## config.mk

```make
export PLATFORM = ihp-sg13g2
export DESIGN_NAME = dmem_arbiter
export DESIGN_NICKNAME = d
export VERILOG_FILES = /design/src/rtl/dmem_arbiter.sv
export SDC_FILE = /design/constraint.sdc
export NUM_CORES = 1
export LEC_CHECK = 0
export BUFFER_PORTS_ARGS = -buffer_cell sg13g2_buf_2
export CAP_MARGIN = 20
export CORE_UTILIZATION = 54
export DETAILED_ROUTE_END_ITERATION = 7
export HOLD_SLACK_MARGIN = 0.06
export PLACE_DENSITY = 0.88
export SYNTH_ARGS = -nofsm -noshare
export SYNTH_HDL_FRONTEND = slang
export SYNTH_SLANG_ARGS = --single-unit
```

## constraint.sdc

```tcl
create_clock -name clk -period 2 [get_ports clk]
set_input_delay 0.1 -clock clk [delete_from_list [all_inputs] [get_ports clk]]
set_output_delay 0.1 -clock clk [all_outputs]
set_load 0.02 [all_outputs]
```

## src/rtl/dmem_arbiter.sv

```systemverilog
// Purpose : arbitrates the single-ported data memory between the MEM-stage cpu port and the debug/loader port.
// Latency : write ack 1 cycle after the request is sampled in IDLE; read ack 1+RD_LAT cycles after.
// Backpr. : requesters hold req until their ack; cpu_stall = cpu_req & ~cpu_ack; dbg is forced a grant after STARVE_MAX contested cpu wins.
//
// Ports:
//   clk, reset (async, active-low)
//   cpu_req/cpu_we/cpu_addr/cpu_wdata -> cpu_rdata/cpu_ack/cpu_stall : pipeline MEM-stage port
//   dbg_req/dbg_we/dbg_addr/dbg_wdata -> dbg_rdata/dbg_ack           : debug/loader port
//   mem_addr/mem_wdata/mem_write/mem_read <- mem_rdata                : data memory side
module dmem_arbiter #(
    parameter int ADDR_W     = 10,
    parameter int DATA_W     = 64,
    parameter int RD_LAT     = 1,
    parameter int STARVE_MAX = 4
) (
    input  logic              clk,
    input  logic              reset,
    input  logic              cpu_req,
    input  logic              cpu_we,
    input  logic [ADDR_W-1:0] cpu_addr,
    input  logic [DATA_W-1:0] cpu_wdata,
    output logic [DATA_W-1:0] cpu_rdata,
    output logic              cpu_ack,
    output logic              cpu_stall,
    input  logic              dbg_req,
    input  logic              dbg_we,
    input  logic [ADDR_W-1:0] dbg_addr,
    input  logic [DATA_W-1:0] dbg_wdata,
    output logic [DATA_W-1:0] dbg_rdata,
    output logic              dbg_ack,
    output logic [ADDR_W-1:0] mem_addr,
    output logic [DATA_W-1:0] mem_wdata,
    output logic              mem_write,
    output logic              mem_read,
    input  logic [DATA_W-1:0] mem_rdata
);

    localparam int LAT_W = (RD_LAT > 1) ? $clog2(RD_LAT) : 1;
    localparam int ST_W  = $clog2(STARVE_MAX + 1);

    typedef enum logic [1:0] {IDLE, ACCESS, WAIT_RD} state_t;

    state_t            state, state_nx;
    logic              owner, owner_nx;          // 0 = cpu, 1 = dbg
    logic              we_q, we_nx;
    logic [ADDR_W-1:0] addr_q, addr_nx;
    logic [DATA_W-1:0] wdata_q, wdata_nx;
    logic [ST_W-1:0]   starve_cnt, starve_nx;
    logic [LAT_W-1:0]  lat_cnt, lat_nx;
    logic [DATA_W-1:0] cpu_rdata_q, cpu_rdata_nx;
    logic [DATA_W-1:0] dbg_rdata_q, dbg_rdata_nx;
    logic              ack;
    logic              pick_dbg;

    always_ff @(posedge clk or negedge reset) begin
        if (!reset) begin
            state       <= IDLE;
            owner       <= 1'b0;
            we_q        <= 1'b0;
            addr_q      <= '0;
            wdata_q     <= '0;
            starve_cnt  <= '0;
            lat_cnt     <= '0;
            cpu_rdata_q <= '0;
            dbg_rdata_q <= '0;
        end else begin
            state       <= state_nx;
            owner       <= owner_nx;
            we_q        <= we_nx;
            addr_q      <= addr_nx;
            wdata_q     <= wdata_nx;
            starve_cnt  <= starve_nx;
            lat_cnt     <= lat_nx;
            cpu_rdata_q <= cpu_rdata_nx;
            dbg_rdata_q <= dbg_rdata_nx;
        end
    end

    always_comb begin
        state_nx     = state;
        owner_nx     = owner;
        we_nx        = we_q;
        addr_nx      = addr_q;
        wdata_nx     = wdata_q;
        starve_nx    = starve_cnt;
        lat_nx       = lat_cnt;
        cpu_rdata_nx = cpu_rdata_q;
        dbg_rdata_nx = dbg_rdata_q;
        ack          = 1'b0;
        pick_dbg     = 1'b0;
        mem_addr     = '0;
        mem_wdata    = '0;
        mem_write    = 1'b0;
        mem_read     = 1'b0;

        case (state)
            IDLE: begin
                if (cpu_req || dbg_req) begin
                    // dbg wins when alone, or when contested and the cpu has used up its streak.
                    pick_dbg = dbg_req && (!cpu_req || (starve_cnt == ST_W'(STARVE_MAX)));
                    if (pick_dbg) begin
                        starve_nx = '0;
                    end else if (dbg_req) begin
                        // contested cpu win; cannot be at the limit here, so no overflow
                        starve_nx = starve_cnt + 1'b1;
                    end
                    owner_nx = pick_dbg;
                    we_nx    = pick_dbg ? dbg_we    : cpu_we;
                    addr_nx  = pick_dbg ? dbg_addr  : cpu_addr;
                    wdata_nx = pick_dbg ? dbg_wdata : cpu_wdata;
                    state_nx = ACCESS;
                end
            end
            ACCESS: begin
                mem_addr  = addr_q;
                mem_wdata = wdata_q;
                mem_write = we_q;
                mem_read  = ~we_q;
                if (we_q) begin
                    ack      = 1'b1;
                    state_nx = IDLE;
                end else begin
                    lat_nx   = LAT_W'(RD_LAT - 1);
                    state_nx = WAIT_RD;
                end
            end
            WAIT_RD: begin
                mem_addr = addr_q;
                if (lat_cnt == '0) begin
                    ack = 1'b1;
                    if (owner) dbg_rdata_nx = mem_rdata;
                    else       cpu_rdata_nx = mem_rdata;
                    state_nx = IDLE;
                end else begin
                    lat_nx = lat_cnt - 1'b1;
                end
            end
            default: state_nx = IDLE;
        endcase
    end

    assign cpu_ack   = ack & ~owner;
    assign dbg_ack   = ack &  owner;
    // the captured word is presented in the ack cycle itself, ahead of the register update
    assign cpu_rdata = cpu_rdata_nx;
    assign dbg_rdata = dbg_rdata_nx;
    // forced low during reset so every output reads 0 while reset is asserted
    assign cpu_stall = reset & cpu_req & ~cpu_ack;

endmodule

```

==> impl_metrics.csv, run 1 <==
group,metric,value,unit
status,outcome,"complete, no violations",
sta,hold_violations,0,
sta,worst-slew-pin-transition,0.317,ns
worst_setup_path,crit_path_top_delay_cell,"dlygate4sd3_1",
worst_hold_path,whs_path_depth,3,
power_and_ir_drop,peakVddDrop,0.0136,V
sta,finalCriticalPeriod,1.94,ns
worst_setup_path,r2r_setup_slack,0.10,ns
grt,grt_overflow_total,0,
drt,drc,0,
worst_setup_path,slowest_delay,0.41,ns
layout,layout.nets,1770,
logic_synthesis,syn_nets,1030,
sta,clock_skew,0.00895,ns
floorplanning,dieArea,45900,sq um
sta,slew_headroom,87.3,%
logic_synthesis,synth_warnings,1,
worst_hold_path,hold_end,"wdata_q[14]$_DFFE_PN0P_",
drt,avgRoutedWirePerCell,38.3,microns
place,gp_congestion,0.636,
sta,setup_viol,0,
layout,diodes,0,
power_and_ir_drop,power_density,831,nW/um^2
worst_setup_path,worstPathCellList,"dlygate4sd3_1, buf_2, nor2_1, nand2b_1, buf_2, buf_1, buf_1, a21oi_2, a22oi_1, dlygate4sd3_1",
drt,via_count,9980,
grt,antenna_found_initial,0,
clock_network,cts_max_level,2,
sta,maxSlewViolCount,0,
power_and_ir_drop,cellLeakagePower,674,nW
floorplanning,die_w,214,microns
logic_synthesis,ys_types,25,
floorplanning,io_pins,425,
worst_hold_path,hold_path.class,"input port to flop",
worst_setup_path,critPathLaunchType,"input port",
layout,postLayoutCoreUtil,82.2,%
job,cap_violations,0,
grt,grt_max_degree,9,
clock_network,cts-root-buf,"buf_8",
layout,mostFrequentLayoutCells,"438 x buf_2, 214 x dlygate4sd3_1, 209 x dfrbpq_1, 128 x mux2_1, 112 x buf_1",
logic_synthesis,synth-seq-cells,209,
layout,syn_to_final_growth,50.5,%
clock_network,ctsLongestPathBuffers,3,
floorplanning,start_util,54.6,%
clock_network,tritoncts,"built",
worst_setup_path,required,2.18,ns
logic_synthesis,yosysSeqAreaShare,59.1,%
floorplanning,n_tap_cell,0,
grt,first_global_vias,9940,
layout,nFillCells,893,
clock_network,cts_resized,0,
worst_setup_path,r2r-end,"wdata_q[47]$_DFFE_PN0P_",
clock_network,cts.sinks,209,
floorplanning,num_rows,47,
logic_synthesis,syn_area,17300,sq um
drt,drt_wl_total,59500,microns
power_and_ir_drop,total_power,21.7,mW
place,dpl.hpwl,35200,microns
floorplanning,fp.dieH,214,microns
clock_network,path_clk_slew,0.03,ns
clock_network,numCtsBuffers,32,
worst_setup_path,endpoint_kind,"flop",
logic_synthesis,avgSynthCellArea,21.3,sq um
layout,layout_commonest_cell,"buf_2",
grt,grt_pass1_wl,84100,microns
drt,drtIter0Drc,793,
worst_setup_path,crit_arrival,2.12,ns
drt,drt_pass1_iterations,5,
sta,fmax,516,MHz
drt,ant_nets,0,
floorplanning,coreArea,31700,sq um
clock_network,clkLatencyLatePin,0.30,ns
grt,track_usage,16.5,%
worst_hold_path,worst_hold_startpoint,"dbg_wdata[14]",
sta,finalCritPeriodShare,97.0,%
sta,drv_fanout,0,
logic_synthesis,synth_cells,812,
layout,drive_gt1_share,34.1,%
drt,routed_via_density,6.43,
place,io_buffers,424,
worst_setup_path,r2r-start,"state[0]$_DFFE_PN0P_",
worst_setup_path,critical_path_class,"input port to flop",
worst_setup_path,crit_fanout,8,
worst_setup_path,reg2regPathDepth,8,
## report_power, final
part,internal [mW],switching (mW)
combinational,4.13,4.85
sequential,8.51,0.641
clock,2.28,1.27
total,14.9,6.76
## cell families after synthesis
group	count (synthesis)	share of synthesized area, %
compound gates	161	10.9
simple gates	175	8.42
buf+inv	139	8.23
mux	128	13.4
flops	209	59.1
## metrics by stage
stage / area [sq um] / setup slack (ns) / instances / hold WS, ns / setup TNS [ns]
floorplan: 17300 / 0.997 / 812 / 0.197 / 0
global placement: 21100 / 0.598 / 1302 / 0.269 / 0
detailed placement: 21100 / 0.556 / 1302 / 0.272 / 0
CTS: 26100 / 0.213 / 1551 / 0.0602 / 0
global route: 26100 / -0.00207 / 1553 / 0.0675 / -0.00207
finish: 26100 / 0.0602 / 1553 / 0.0717 / 0
## Yosys cell counts (all sizes together)
cell type / count / area [sq um]
inv: 80 / 435
nand4: 2 / 21.8
a21o: 3 / 39.9
a21oi: 79 / 994
dfrbpq: 209 / 10200
nor2b: 7 / 74.4
o21ai: 4 / 36.3
or2: 1 / 9.07
nor2: 3 / 25.4
mux2: 128 / 2320
nand2: 79 / 573
nor4: 1 / 10.9
nand2b: 3 / 27.2
a22oi: 75 / 814
and2: 78 / 708
buf: 59 / 991
nor3: 1 / 9.07
## area by class of cell
class	count	area [sq um]	share of cell area (%)
inverters	80	435	1.67
flip-flops and latches	209	10200	39.3
clock inverters	1	5.44	0.0209
clock buffers	34	1430	5.49
multi-input cells	464	5670	21.7
repair buffers	765	8300	31.8
## worst max path at each step
stage                          from                  endpoint  cells past startpoint
3_3_place_gp   state[1]$_DFFE_PN0P_              cpu_rdata[9]                      6
2_1_floorplan  state[1]$_DFFE_PN0P_  cpu_rdata_q[0]$_DFF_PN0_                      5
6_report                    cpu_req   wdata_q[47]$_DFFE_PN0P_                     10
5_1_grt                     dbg_req   wdata_q[47]$_DFFE_PN0P_                     10
3_5_place_dp   state[1]$_DFFE_PN0P_             cpu_rdata[13]                      6
4_1_cts                     cpu_req   wdata_q[60]$_DFFE_PN0P_                     10
## what timing repair did
action | CTS | global route
setup buffers | 0 | 2
setup endpoints to repair | 0 | 1
hold buffers | 214 | 0
endpoints found under the hold margin | 202 | 0
## sequential cells by signal, summed over array words and instances, names as in the netlist
name	flops
we_q	1
starve_cnt	3
dbg_rdata_q	64
state	2
cpu_rdata_q	64
addr_q	10
owner	1
wdata_q	64
## metal layers
| metal | up-vias | GRT usage [%] | wire (microns) |
|---|---|---|---|
| Metal1 | 4384 | - | - |
| Metal2 | 4895 | 41.1 | 28900 |
| Metal4 | 28 | 1.60 | 4650 |
| Metal3 | 673 | 24.9 | 25800 |
| Metal5 | - | 0.0694 | 227 |
## worst max-delay path: cells and delay by family
family | cells | cell delay, ns
AO/OA/AOI/OAI | 2 | 0.21
buffers and inverters | 6 | 1.56
AND/OR/NAND/NOR | 2 | 0.24
Note: power is estimated with default switching activity, not from simulation.
==> inputs of run 2 (changes only) <==
CORE_MARGIN = 20   (was not set)
CORE_UTILIZATION = 45   (was 54)
PLACE_DENSITY = 0.75   (was 0.88)
==> impl_metrics.csv, run 2 (synthesis gave the netlist of run 1 again) <==
group,metric,value,unit
grt,grt_overflow_total,0,
clock_network,tritoncts,"built",
clock_network,numCtsBuffers,32,
worst_setup_path,critical_path_class,"input port to flop",
floorplanning,n_tap_cell,0,
clock_network,clkLatencyLatePin,0.30,ns
clock_network,cts_resized,0,
worst_setup_path,cp.buffers_inverters,5,
drt,ant_nets,0,
clock_network,postCtsSetupBuffers,0,
grt,track_usage,12.6,%
worst_setup_path,crit_arrival,2.03,ns
floorplanning,die_w,236,microns
worst_setup_path,crit_path_top_delay_cell,"dlygate4sd3_1",
sta,fmax,541,MHz
worst_hold_path,hold_path.class,"input port to asynchronous set/reset pin",
sta,finalCriticalPeriod,1.85,ns
worst_setup_path,worstPathCellList,"dlygate4sd3_1, buf_2, nor2b_2, a21o_2, buf_1, buf_1, a21oi_2, a22oi_1, dlygate4sd3_1",
grt,grt_pass1_wl,78900,microns
floorplanning,coreArea,37800,sq um
clock_network,cts_max_level,2,
sta,setup_viol,0,
place,gp_congestion,0.651,
sta,hold_violations,0,
drt,avgRoutedWirePerCell,35.5,microns
layout,mostFrequentLayoutCells,"438 x buf_2, 217 x dlygate4sd3_1, 209 x dfrbpq_1, 128 x mux2_1, 101 x buf_1",
clock_network,path_clk_slew,0.03,ns
worst_setup_path,critPathLaunchType,"input port",
drt,metal2Wirelength,27200,microns
sta,clock_skew,0.00913,ns
layout,drive_gt1_share,34.4,%
sta,rsz0062_at_grt,"no",
floorplanning,start_util,45.9,%
drt,routed_via_density,5.91,
drt,drtIter0Drc,618,
power_and_ir_drop,power_density,816,nW/um^2
worst_setup_path,required,2.18,ns
job,cap_violations,0,
drt,drc,0,
floorplanning,dieArea,55800,sq um
floorplanning,num_rows,51,
sta,drv_fanout,0,
power_and_ir_drop,peakVddDrop,0.0276,V
place,dpl.hpwl,37400,microns
sta,fin_hold_ws,0.226,ns
grt,grt_max_degree,9,
sta,finalCritPeriodShare,92.5,%
drt,drt_wl_total,55000,microns
clock_network,ctsLongestPathBuffers,3,
clock_network,cts.sinks,209,
floorplanning,fp.dieH,236,microns
power_and_ir_drop,cellLeakagePower,1020,nW
sta,worst-slew-pin-transition,0.305,ns
grt,antenna_found_initial,0,
floorplanning,io_pins,425,
drt,drt_pass1_iterations,4,
layout,syn_to_final_growth,50.5,%
worst_setup_path,crit_fanout,8,
sta,fin_setup_tns,0,ns
grt,first_global_vias,9472,
place,io_buffers,424,
worst_setup_path,critical_path.top_delay_family,"buffers and inverters",
drt,dr_wl_metal4,2460,microns
clock_network,hold_buffers,217,
worst_setup_path,slowest_delay,0.39,ns
layout,largestRegisters,"cpu_rdata_q: 64 flops, dbg_rdata_q: 64 flops, wdata_q: 64 flops",
worst_setup_path,endpoint_kind,"flop",
layout,layout.nets,1765,
layout,diodes,0,
status,outcome,"complete, no violations",
clock_network,cts-root-buf,"buf_8",
layout,layout_commonest_cell,"buf_2",
drt,wl_metal3,25300,microns
drt,via_count,9155,
sta,maxSlewViolCount,0,
sta,slew_headroom,87.8,%
[run 2: final timing paths]
path                                            from                         to  slack (ns)  cells past startpoint
max in group asynchronous                      reset  dbg_rdata_q[63]$_DFF_PN0_        1.16                      4
max reg2reg                starve_cnt[2]$_DFFE_PN0P_    wdata_q[52]$_DFFE_PN0P_        0.17                      7
min                                            reset    wdata_q[16]$_DFFE_PN0P_        0.23                      2
min in group clk           dbg_rdata_q[47]$_DFF_PN0_  dbg_rdata_q[47]$_DFF_PN0_        0.32                      1
max                                          dbg_req    wdata_q[52]$_DFFE_PN0P_        0.15                      9
min reg2reg                dbg_rdata_q[47]$_DFF_PN0_  dbg_rdata_q[47]$_DFF_PN0_        0.32                      1
[run 2: routing by layer]
layer / share of wire (%) / GRT usage [%]
Metal4: 4.5 / 0.881
Metal5: 0.027 / 0
Metal2: 49 / 30.6
Metal3: 46 / 20.3
[run 2: power breakdown]
part           total (mW)  switching (mW)  internal, mW
combinational        8.72            4.56          4.16
sequential           9.06           0.552          8.51
clock                3.51            1.23          2.28
total                21.3            6.34          14.9
[run 2: per-stage QoR]
| stage | util, % | instance area [sq um] | setup WS (ns) | std cells | total power, mW |
|---|---|---|---|---|---|
| final | 69.1 | 26100 | 0.150 | 1548 | 21.3 |
| after global placement | 55.9 | 21100 | 0.602 | 1296 | 16.0 |
| after floorplan | - | 17300 | 0.997 | 812 | 13.3 |
| after CTS | 69.1 | 26100 | 0.198 | 1548 | 20.9 |
| after detailed placement | 55.9 | 21100 | 0.533 | 1296 | 16.1 |
| after global routing | 69.1 | 26100 | 0.0454 | 1548 | 22.1 |
[run 2: layout make-up]
cell class,instances,area (sq um)
clock buffers,34,1430
multi-input cells,464,5670
inverters,80,435
fillers,1515,11700
clock inverters,1,5.44
repair buffers,760,8310
flip-flops and latches,209,10200
[run 2: worst register-to-register path, stage delays in order, from the launching register on]
cell           delay (ns)
dfrbpq_1             0.20
nor2b_2              0.16
a21o_2               0.17
buf_1                0.23
buf_1                0.32
a21oi_2              0.14
a22oi_1              0.11
dlygate4sd3_1        0.39
==> inputs of run 3 (changes only) <==
ABC_AREA = 1   (was not set)
BUFFER_PORTS_ARGS = -buffer_cell sg13g2_buf_4   (was -buffer_cell sg13g2_buf_2)
HOLD_SLACK_MARGIN = 0.12   (was 0.06)
PLACE_DENSITY = 0.74   (was 0.75)
==> impl_metrics.csv, run 3 <==
group,metric,value,unit
logic_synthesis,synth-seq-cells,209,
clock_network,path_clk_slew,0.03,ns
grt,track_usage,13.1,%
grt,first_global_vias,11300,
sta,slew_headroom,89.1,%
drt,drt_wl_total,59100,microns
place,placedCellCount,1749,
sta,rsz0062_at_grt,"no",
clock_network,clkLatencyLatePin,0.30,ns
sta,fmax,537,MHz
logic_synthesis,yosysTopAreaCellShare,56.0,%
layout,postLayoutCoreUtil,75.2,%
place,io_buffers,424,
clock_network,cts_resized,0,
logic_synthesis,synth_cells,1245,
power_and_ir_drop,cellLeakagePower,945,nW
grt,grt_pass1_wl,87600,microns
place,place_area,24800,sq um
drt,routed_via_density,5.58,
logic_synthesis,synthTopCellsByCount,"359 x nand2_1, 221 x inv_1, 209 x dfrbpq_1",
sta,fin_hold_ws,0.140,ns
logic_synthesis,avgSynthCellArea,14.7,sq um
floorplanning,start_util,46.3,%
layout,largestRegisters,"cpu_rdata_q: 64 flops, dbg_rdata_q: 64 flops, wdata_q: 64 flops",
place,gp_congestion,0.641,
sta,clock_skew,0.00641,ns
logic_synthesis,synth_ff_type,"dfrbpq_1",
layout,layout.nets,2213,
worst_hold_path,hold_path.class,"input port to flop",
place,dpl.hpwl,43900,microns
sta,fin_setup_tns,0,ns
logic_synthesis,yosysSeqAreaShare,56.0,%
logic_synthesis,synth_warnings,1,
floorplanning,n_tap_cell,0,
logic_synthesis,syn_area,18300,sq um
layout,syn_to_final_growth,62.5,%
worst_setup_path,required,2.17,ns
drt,drt_pass1_iterations,5,
clock_network,ctsLongestPathBuffers,3,
clock_network,tritoncts,"built",
worst_setup_path,critPathLaunchType,"input port",
worst_setup_path,crit_path_top_delay_cell,"dlygate4sd3_1",
drt,drtIter0Drc,809,
clock_network,cts.sinks,209,
worst_setup_path,cpMostUsedCell,"buf_1",
worst_setup_path,cp.buffers_inverters,8,
drt,avgRoutedWirePerCell,29.6,microns
worst_setup_path,critical_path_class,"input port to flop",
worst_setup_path,worstPathCellList,"dlygate4sd3_1, buf_4, buf_1, buf_1, buf_1, buf_1, buf_1, nand3_1, nand3_1, dlygate4sd3_1, nand2_1",
logic_synthesis,synth.largest_area_cell,"dfrbpq_1",
floorplanning,fp.dieH,242,microns
floorplanning,coreArea,39500,sq um
clock_network,numCtsBuffers,32,
grt,grt_overflow_total,0,
logic_synthesis,synthTopCellsByArea,"dfrbpq_1 56%, nand2_1 14%, nand3_1 7.4%, inv_1 6.6%, o21ai_1 6.4%",
logic_synthesis,post-synth-top-count-cell,"nand2_1",
layout,drive_gt1_share,23.8,%
layout,diodes,0,
worst_setup_path,slowest_delay,0.39,ns
worst_setup_path,endpoint_kind,"flop",
drt,ant_nets,0,
sta,finalCritPeriodShare,93.0,%
layout,fin_area,29700,sq um
sta,maxSlewViolCount,0,
sta,drv_fanout,0,
power_and_ir_drop,peakVddDrop,0.0244,V
job,cap_violations,0,
drt,drc,0,
logic_synthesis,syn_nets,1463,
worst_setup_path,crit_arrival,2.03,ns
status,outcome,"complete, no violations",
layout,layout_commonest_cell,"buf_4",
power_and_ir_drop,power_density,725,nW/um^2
grt,antenna_found_initial,0,
layout,mostFrequentLayoutCells,"425 x buf_4, 359 x nand2_1, 222 x inv_1, 212 x dlygate4sd3_1, 209 x dfrbpq_1",
sta,timing.final.ws_setup,0.139,ns
clock_network,cts_max_level,2,
floorplanning,num_rows,52,
sta,finalCriticalPeriod,1.86,ns
logic_synthesis,ys_types,19,
floorplanning,io_pins,425,
floorplanning,die_w,242,microns
layout,fin_cells,1996,
place,dpl_worst_slack,0.532,ns
drt,via_count,11100,
floorplanning,dieArea,58400,sq um
power_and_ir_drop,total_power,21.5,mW
grt,grt_max_degree,9,
sta,setup_viol,0,
clock_network,cts-root-buf,"buf_8",
worst_setup_path,crit_fanout,8,
sta,hold_violations,0,
sta,worst-slew-pin-transition,0.274,ns
worst_setup_path,critical_path.top_delay_family,"buffers and inverters",
[run 3: worst paths after layout]
check | from | end | slack (ns) | cells after the start
worst max register to register | starve_cnt[0]$_DFFE_PN0P_ | wdata_q[25]$_DFFE_PN0P_ | 0.20 | 10
worst min register to register | addr_q[9]$_DFFE_PN0P_ | addr_q[9]$_DFFE_PN0P_ | 0.29 | 2
max in group asynchronous | reset | cpu_rdata_q[28]$_DFF_PN0_ | 0.82 | 5
worst max-delay path | dbg_req | wdata_q[55]$_DFFE_PN0P_ | 0.14 | 11
min in group asynchronous | reset | cpu_rdata_q[8]$_DFF_PN0_ | 0.39 | 2
worst min-delay path | dbg_wdata[1] | wdata_q[1]$_DFFE_PN0P_ | 0.14 | 5
[run 3: cells by family after synthesis]
logic type	after synthesis	synth area share (%)
AND/OR/NAND/NOR	604	26.4
buffers and inverters	301	11.1
flip-flops	209	56.0
AO/OA/AOI/OAI	131	6.52
[run 3: final cells by class]
type | instances | area [sq um]
fill | 1544 | 9810
multi-input combinational | 735 | 6020
sequential | 209 | 10200
inverter | 222 | 1210
clock buffer | 34 | 1430
clock inverter | 1 | 5.44
timing repair buffer | 795 | 10800
[run 3: repair_timing]
action	4_1_cts	5_1_grt
setup buffers	0	0
hold buffers	212	0
endpoints found under the hold margin	209	0
[run 3: routing by layer]
| metal | global-route usage (%) | vias up | wire (microns) |
|---|---|---|---|
| Metal4 | 0.397 | 10 | 2740 |
| Metal5 | 0 | - | 86 |
| Metal2 | 33.0 | 5231 | 30000 |
| Metal3 | 20.5 | 425 | 26200 |
| Metal1 | - | 5463 | - |
[run 3: worst register-to-register path, stage by stage, from the launching register on]
cell and delay (ns):
dfrbpq_1 0.19, nor2_2 0.06, nand2_1 0.07, nand2_1 0.15, buf_1 0.20, buf_1 0.19
buf_1 0.21, nand3_1 0.13, nand3_1 0.07, dlygate4sd3_1 0.38, nand2_1 0.04
[run 3: where the power goes]
part	total [mW]	switching, mW	internal [mW]
Sequential	9.04	0.482	8.55
Clock	3.48	1.20	2.28
Combinational	9.03	4.83	4.20
Total	21.5	6.51	15.0
